$ cat config.mk
export PLATFORM = ihp-sg13g2
export DESIGN_NAME = feature_window_streamer
export DESIGN_NICKNAME = d
export VERILOG_FILES = /design/src/rtl/feature_window_streamer.sv
export SDC_FILE = /design/constraint.sdc
export NUM_CORES = 1
export LEC_CHECK = 0
export ABC_AREA = 1
export BUFFER_PORTS_ARGS = -buffer_cell sg13g2_buf_1
export CORE_MARGIN = 25
export CORE_UTILIZATION = 35
export CTS_BUF_LIST = sg13g2_buf_4 sg13g2_buf_8
export DETAILED_ROUTE_END_ITERATION = 10
export PLACE_DENSITY_LB_ADDON = 0.15
export RECOVER_POWER = 100
export SKIP_LAST_GASP = 1
export SYNTH_ARGS = -nofsm -noshare
export SYNTH_HDL_FRONTEND = slang
export SYNTH_SLANG_ARGS = --single-unit
$ cat constraint.sdc
create_clock -name clk -period 1.9 [get_ports clk]
set_input_delay 0.57 -clock clk [delete_from_list [all_inputs] [get_ports clk]]
set_output_delay 0.57 -clock clk [all_outputs]
set_load 0.02 [all_outputs]
$ cat src/rtl/feature_window_streamer.sv
// feature_window_streamer
// Streaming wrapper around the HDC sensor-fusion core. The front end turns a
// stream of single feature entries into a 3-deep sliding window
// {cur, prev1, prev2}; the back end buffers the core's valence/arousal result
// and tags it "warm" when its window held three real entries. A credit counter
// bounds the number of entries in flight between the two ends.

`ifndef TOTAL_NUM_CHANNEL
`define TOTAL_NUM_CHANNEL 4
`endif
`ifndef CHANNEL_WIDTH
`define CHANNEL_WIDTH 4
`endif

module feature_window_streamer #(
    parameter int FEAT_W       = `TOTAL_NUM_CHANNEL * `CHANNEL_WIDTH,
    parameter int MAX_INFLIGHT = 4,   // power of two, >= 2
    parameter int CNT_W        = 16,
    localparam int PTR_W       = $clog2(MAX_INFLIGHT),
    localparam int OUT_W       = PTR_W + 1
) (
    input  logic                  clk,
    input  logic                  rst,          // asynchronous, active low
    input  logic                  clear,        // synchronous session restart

    // Upstream feature stream
    input  logic [FEAT_W-1:0]     s_feature,
    input  logic                  s_valid,
    output logic                  s_ready,

    // Window to the core
    output logic [3*FEAT_W-1:0]   features_top,
    output logic                  fin_valid,
    input  logic                  fin_ready,

    // Result from the core
    input  logic                  valence,
    input  logic                  arousal,
    input  logic                  dout_valid,
    output logic                  dout_ready,

    // Downstream result stream
    output logic                  m_valence,
    output logic                  m_arousal,
    output logic                  m_warm,
    output logic                  m_valid,
    input  logic                  m_ready,

    // Statistics and status
    output logic [CNT_W-1:0]      entries_sent,
    output logic [CNT_W-1:0]      results_rcvd,
    output logic [OUT_W-1:0]      outstanding,
    output logic                  err
);

    // ------------------------------------------------------------------
    // Session history: the two most recently accepted entries and how many
    // of those slots hold real data (saturates at 2).
    // ------------------------------------------------------------------
    logic [FEAT_W-1:0] hist1;
    logic [FEAT_W-1:0] hist2;
    logic [1:0]        fill_cnt;

    // Warm-tag FIFO. Its occupancy always equals outstanding, so it needs
    // no count of its own and can never overflow or be popped when empty.
    logic [MAX_INFLIGHT-1:0] tag_mem;
    logic [PTR_W-1:0]        tag_wr_ptr;
    logic [PTR_W-1:0]        tag_rd_ptr;

    // Handshake qualifiers
    logic has_credit;
    logic accept;
    logic fin_hs;
    logic res_hs;
    logic res_ok;
    logic res_bad;

    // History as seen by an entry accepted this cycle; a same-cycle clear
    // makes the new entry start a fresh session.
    logic [FEAT_W-1:0] win_h1;
    logic [FEAT_W-1:0] win_h2;
    logic [1:0]        win_fill;
    logic              win_warm;

    // Credit check uses the registered count only: a result returning this
    // cycle frees its slot from the next cycle on.
    assign has_credit = (outstanding < OUT_W'(MAX_INFLIGHT));
    assign s_ready    = (~fin_valid | fin_ready) & has_credit;
    assign dout_ready = ~m_valid | m_ready;

    assign accept  = s_valid & s_ready;
    assign fin_hs  = fin_valid & fin_ready;
    assign res_hs  = dout_valid & dout_ready;
    assign res_ok  = res_hs & (outstanding != '0);
    assign res_bad = res_hs & (outstanding == '0);

    assign win_h1   = clear ? '0 : hist1;
    assign win_h2   = clear ? '0 : hist2;
    assign win_fill = clear ? 2'd0 : fill_cnt;
    assign win_warm = (win_fill == 2'd2);

    // Window register and its valid toward the core
    always_ff @(posedge clk or negedge rst) begin
        if (!rst) begin
            features_top <= '0;
            fin_valid    <= 1'b0;
        end else begin
            // NOTE: all clocked state uses non-blocking assignment so every
            // register samples pre-edge values regardless of block order.
            if (accept) begin
                features_top <= {s_feature, win_h1, win_h2};
                fin_valid    <= 1'b1;
            end else if (fin_ready) begin
                fin_valid    <= 1'b0;
            end
        end
    end

    // Sliding history and fill level; clear restarts the session
    always_ff @(posedge clk or negedge rst) begin
        if (!rst) begin
            hist1    <= '0;
            hist2    <= '0;
            fill_cnt <= 2'd0;
        end else if (accept) begin
            hist1    <= s_feature;
            hist2    <= win_h1;
            fill_cnt <= (win_fill == 2'd2) ? 2'd2 : win_fill + 2'd1;
        end else if (clear) begin
            hist1    <= '0;
            hist2    <= '0;
            fill_cnt <= 2'd0;
        end
    end

    // Tag FIFO storage, written on every accept
    always_ff @(posedge clk) begin
        // NOTE: the storage array is deliberately not reset; the pointers
        // below define which slots are valid, so stale contents are never read.
        if (accept) begin
            tag_mem[tag_wr_ptr] <= win_warm;
        end
    end

    // Tag FIFO pointers; pointer wrap is free because depth is a power of two
    always_ff @(posedge clk or negedge rst) begin
        if (!rst) begin
            tag_wr_ptr <= '0;
            tag_rd_ptr <= '0;
        end else begin
            if (accept) begin
                tag_wr_ptr <= tag_wr_ptr + 1'b1;
            end
            if (res_ok) begin
                tag_rd_ptr <= tag_rd_ptr + 1'b1;
            end
        end
    end

    // Credit counter: +1 per accepted entry, -1 per expected result
    always_ff @(posedge clk or negedge rst) begin
        if (!rst) begin
            outstanding <= '0;
        end else begin
            unique case ({accept, res_ok})
                2'b10:   outstanding <= outstanding + 1'b1;
                2'b01:   outstanding <= outstanding - 1'b1;
                default: outstanding <= outstanding;
            endcase
        end
    end

    // Downstream result buffer; an unexpected result is dropped
    always_ff @(posedge clk or negedge rst) begin
        if (!rst) begin
            m_valid   <= 1'b0;
            m_valence <= 1'b0;
            m_arousal <= 1'b0;
            m_warm    <= 1'b0;
        end else if (res_ok) begin
            m_valid   <= 1'b1;
            m_valence <= valence;
            m_arousal <= arousal;
            m_warm    <= tag_mem[tag_rd_ptr];
        end else if (m_ready) begin
            m_valid   <= 1'b0;
        end
    end

    // Statistics counters; clear has priority over a same-cycle handshake
    always_ff @(posedge clk or negedge rst) begin
        if (!rst) begin
            entries_sent <= '0;
            results_rcvd <= '0;
        end else if (clear) begin
            entries_sent <= '0;
            results_rcvd <= '0;
        end else begin
            if (fin_hs) begin
                entries_sent <= entries_sent + 1'b1;
            end
            if (res_ok) begin
                results_rcvd <= results_rcvd + 1'b1;
            end
        end
    end

    // Sticky protocol error: a result arrived with nothing in flight
    always_ff @(posedge clk or negedge rst) begin
        if (!rst) begin
            err <= 1'b0;
        end else if (res_bad) begin
            err <= 1'b1;
        end
    end

endmodule
Word level (Yosys, flattened, before mapping). Index checks and enable logic that the tools add are counted.

Flip-flop bits (word level): 131. Bits of input ports: 25. Word-level logic and storage cells: 69.

Order comparisons: 4. $add $sub $neg: 7. Reductions and logical operators: 8. Equal/unequal tests: 3. Muxes and demuxes: 21. Bitwise logic cells: 10.

Operators with widths (number): two-way mux 16 bit (8); adder 16 x 1 -> 16 bit, second input constant (2); nonzero test 2 bit (5); adder 2 x 1 -> 2 bit, second input constant (3); bitwise AND 1 bit (6); < comparator 2 x 3 -> 1 bit, second input constant (2); two-way mux 1 bit (6); two-way mux 2 bit (3); one-hot mux 3 bit (2 select lines) (1); bitwise mux 4 bit (1); equality test 2 bit, second input constant (2); adder 3 x 1 -> 3 bit, second input constant (1); zero test 3 bit (1); < comparator 3 bit, second input constant (1); nonzero test 3 bit (1); subtractor 3 x 1 -> 3 bit, second input constant (1); binary-select mux 1 bit (select 2 bit) (1); demux 1 bit (select 2 bit) (1); equality test 2 x 1 -> 1 bit, second input constant (1); >= comparator 2 x 1 -> 1 bit, second input constant (1); NOT 1 bit (2); OR 1 bit (2); logical AND 1 bit (1).

Logic depth before layout (Yosys ltp).
Depth after elaboration: 6. Depth in mapped cells: 10. Gate-level depth less buffers: 10.

Worst setup path after synthesis. Ideal clock, no wire load.

Kind: input to register. Start: input m_ready. End: register results_rcvd[15]. Path buffers: 0. Stages on the path: 8. Arrival: 1532 ps. Library setup time: 118 ps. Slack: 249 ps. Cells stage by stage: inv_2 a21oi_1 nand2_2 nor3_2 nand4_1 nor4_2 nand3_1 nor2b_2.

Cells in the longest elaborated chain, start to end: 4.

Ends and longest elaborated chain: start: declaration (line 47) `input logic m_ready,`; OR 1 bit (line 89) `assign dout_ready = ~m_valid | m_ready;`; bitwise AND 1 bit (line 93) `assign res_hs = dout_valid & dout_ready;`; bitwise AND 1 bit (line 94) `assign res_ok = res_hs & (outstanding != '0);`; nonzero test 2 bit (no line); end signal: assignment (line 203) `results_rcvd <= results_rcvd + 1'b1;`; end: declaration (line 51) `output logic [CNT_W-1:0] results_rcvd,`.

Every way passes these cells. A chain may end at the register's enable or synchronous reset.

Worst setup path in the final report.
Start: input fin_ready. End: register entries_sent[14].

Cells in the longest elaborated chain, start to end: 2.

Ends and longest elaborated chain: start: declaration (line 34) `input logic fin_ready,`; bitwise AND 1 bit (line 92) `assign fin_hs = fin_valid & fin_ready;`; nonzero test 2 bit (no line); end signal: assignment (line 200) `entries_sent <= entries_sent + 1'b1;`; end: declaration (line 50) `output logic [CNT_W-1:0] entries_sent,`.

Every way passes these cells.

==> metrics.csv <==
stage,metric,value,unit
status,outcome,"finished, violations left",
status,failing checks,fanout limit,
floorplanning,# Taps,0,
job,maxcap violations,0,
timing,max-fanout violation count,1,
floorplanning,Ports,116,
timing,hold_ws,0.276,ns
cts,Sink Count,131,
final_layout,Fill cells,1717,
min_path,worst hold path type,flop to flop,
timing,Fin. Hold Viols,0,
floorplanning,DIE HEIGHT,218,um
drt,DR WL Metal4,85,um
logic_synthesis,Seq cells post-synth,131,
cts,cts hold-fix bufs,0,
drt,WL final,19500,um
drt,vias,4235,
cts,CTS tree,done,
drt,drt initial violations,157,
logic_synthesis,synthesized area per cell,17.7,um2
timing,Final setup viols,0,
drt,Routed Antenna Nets,0,
worst_setup_path,worst r2r src,entries_sent[0],
timing,Final Critical Period,1.59,ns
final_layout,Area Overhead vs Synth,23.5,%
grt,number of global-route vias before repair,4508,
drt,TritonRoute pass-1 iters,4,
min_path,HP Start,tag_wr_ptr[0],
pwr,Power Dens Cells,723,nW/um2
min_path,hold path depth,1,
min_path,Hold EP,tag_wr_ptr[0],
floorplanning,row cnt,44,
placed_design,GPL Wtd Cong,0.549,
worst_setup_path,Worst EP arrival,1.76,ns
placed_design,Buffers on Ports,115,
drt,Metal2 WL,10100,um
drt,WL/cell,25.1,um
logic_synthesis,"Top FF cell, synth",dfrbpq_1,
timing,Worst Tran Pin Value,0.236,ns
timing,Final Skew,0.0140,ns
grt,first-pass GRT wire length,30400,um
cts,Skew-Pair Late Insertion Delay,0.31,ns
worst_setup_path,Worst Path Max Fanout,4,
floorplanning,die width,218,um
timing,crit share post-route,83.6,%
timing,fmax,0.629,GHz
worst_setup_path,Reg2Reg Depth,10,
logic_synthesis,Mapped Area,9930,um2
timing,Fin Setup TNS,0,ns
worst_setup_path,CP Launch Type,input pin,
floorplanning,core area,27900,um2
worst_setup_path,CP required,2.07,ns
cts,Clock transition at path regs,0.02,ns
final_layout,fin nets,801,
worst_setup_path,critical path endpoint category,flop,
cts,CTS root buffer,buf_8,
placed_design,Detail Placement HPWL,15300,um
final_layout,fin area,12300,um2
grt,grt total ovfl,0,
logic_synthesis,"Seq/Total Area, Yosys",64.6,%
timing,RSZ-0062 raised after global routing,false,
logic_synthesis,post-synth cell types,27,
cts,H-tree Lvls,5,
cts,Setup Buffers After CTS,0,
grt,global-route usage over all layers,5.59,%
placed_design,placed cell area,11200,um2
timing,relative slew slack,90.6,%
cts,Max clock buf depth,3,
floorplanning,Initial Utilization,35.5,%
final_layout,Ant. Diodes,0,
grt,initial antenna violation count,0,
cts,post-cts repair resize count,0,
pwr,Lkg Pwr,1.04,uW
worst_setup_path,worst setup path class,input pin to flop,
pwr,Peak VDD IR,7.48,mV
drt,DRC errors left,0,
timing,max-slew violations,0,
logic_synthesis,Synth Instances,562,
cts,CTS buffer count,49,
grt,largest net degree at the start of global routing,17,
final_layout,layout cell share with drive strength beyond 1,7.59,%
logic_synthesis,Ys Warns,1,
floorplanning,Die Area,47700,um2
drt,Metal3 WL post-DR,9380,um
worst_setup_path,reg-to-reg critical path endpoint,entries_sent[14],
drt,DR vias/cell,5.45,
worst_setup_path,R2R setup slack,0.38,ns
## sequential cells by signal, summed over array words and instances, names as in the netlist
register and flops:
hist1 16, err 1, fill_cnt 2, tag_mem 4
outstanding 3, m_warm 1, m_valid 1, m_valence 1
results_rcvd 16, features_top 48, fin_valid 1, tag_rd_ptr 2
entries_sent 16, m_arousal 1, tag_wr_ptr 2, hist2 16
## per-layer routing
metal / up-vias / global-route usage (%) / share of wire [%]
Metal1: 2339 / - / -
Metal2: 1864 / 13.0 / 52
Metal3: 32 / 9.70 / 48
Metal4: 0 / 0 / 0.44
Metal5: - / 0 / 0
## cell type report
type                       count  area [um2]  area share (%)
tie                            4        29.0           0.237
clock inverter                 3        16.3           0.133
inverter                      72         392            3.19
multi-input combinational    334        2900            23.7
sequential                   131        6420            52.3
timing repair buffer         184        1350            11.0
clock buffer                  49        1160            9.42
## cell families after synthesis
family          share of synthesized area [%]
buf+inv                                  5.74
flops                                    64.6
compound gates                           9.45
xor+xnor                                 1.02
simple gates                             18.5
other cells                            0.0731
mux                                     0.548
## Yosys cell counts, drive strengths merged, types with 2 or more instances
library cell  instances  area (um2)
nand4                 3        32.7
dfrbpq              131        6420
nand2                95         711
o21ai                94         853
nor3                 32         327
nor4                  2        32.7
nor2                 50         363
xor2                  3        43.5
mux2                  3        54.4
xnor2                 4        58.1
buf                  24         176
nand3                10        90.7
a21oi                 8        72.6
inv                  72         394
nand3b                3        38.1
nor2b                 6        61.7
nand2b               18         163
## critical path, stage by stage
cell and delay, ns:
buf_1 0.06, nand2_1 0.07, inv_1 0.08, nand3_1 0.14, nor3_1 0.19, nand3_1 0.19, nor3_2 0.16, inv_1 0.07
nor3_1 0.12, nor2_1 0.06, nor2_1 0.06
## per-stage QoR
stage	utilization, %	worst slack, ns	total power [uW]	cells
5_1_grt	43.9	0.163	9270	777
2_1_floorplan	-	0.249	5590	565
6_report	43.9	0.311	8870	777
3_3_place_gp	40.1	0.106	6160	725
3_5_place_dp	40.1	0.0843	6200	725
4_1_cts	44.3	0.340	9020	777
## worst max-delay path by stage
stage | start | to | depth (start not counted)
after detailed placement | fin_ready | entries_sent[14] | 11
after CTS | fin_ready | s_ready | 4
after floorplan | m_ready | results_rcvd[15] | 8
final | fin_ready | entries_sent[14] | 11
after global placement | fin_ready | entries_sent[15] | 11
after global routing | m_ready | results_rcvd[15] | 11
## power breakdown
part           total (uW)  switching, uW  internal (uW)
Sequential           4760            196           4560
Combinational        1330            872            456
Clock                2780            898           1890
Total                8870           1970           6910
## layout by cell type, fill, tap and decap left out, types with 4 or more instances in the layout
cell type | synthesis | final
a21oi_1 | 8 | 8
tiehi | 1 | 4
dfrbpq_1 | 131 | 131
nor3_1 | 27 | 30
nand3_1 | 10 | 10
nor2b_1 | 4 | 4
xnor2_1 | 4 | 4
nand2b_1 | 18 | 18
buf_1 | 23 | 182
nand2_1 | 89 | 92
buf_8 | 0 | 50
nor2_1 | 50 | 50
o21ai_1 | 94 | 94
inv_1 | 71 | 75
No activity file was read; power rests on OpenSTA's default activity.
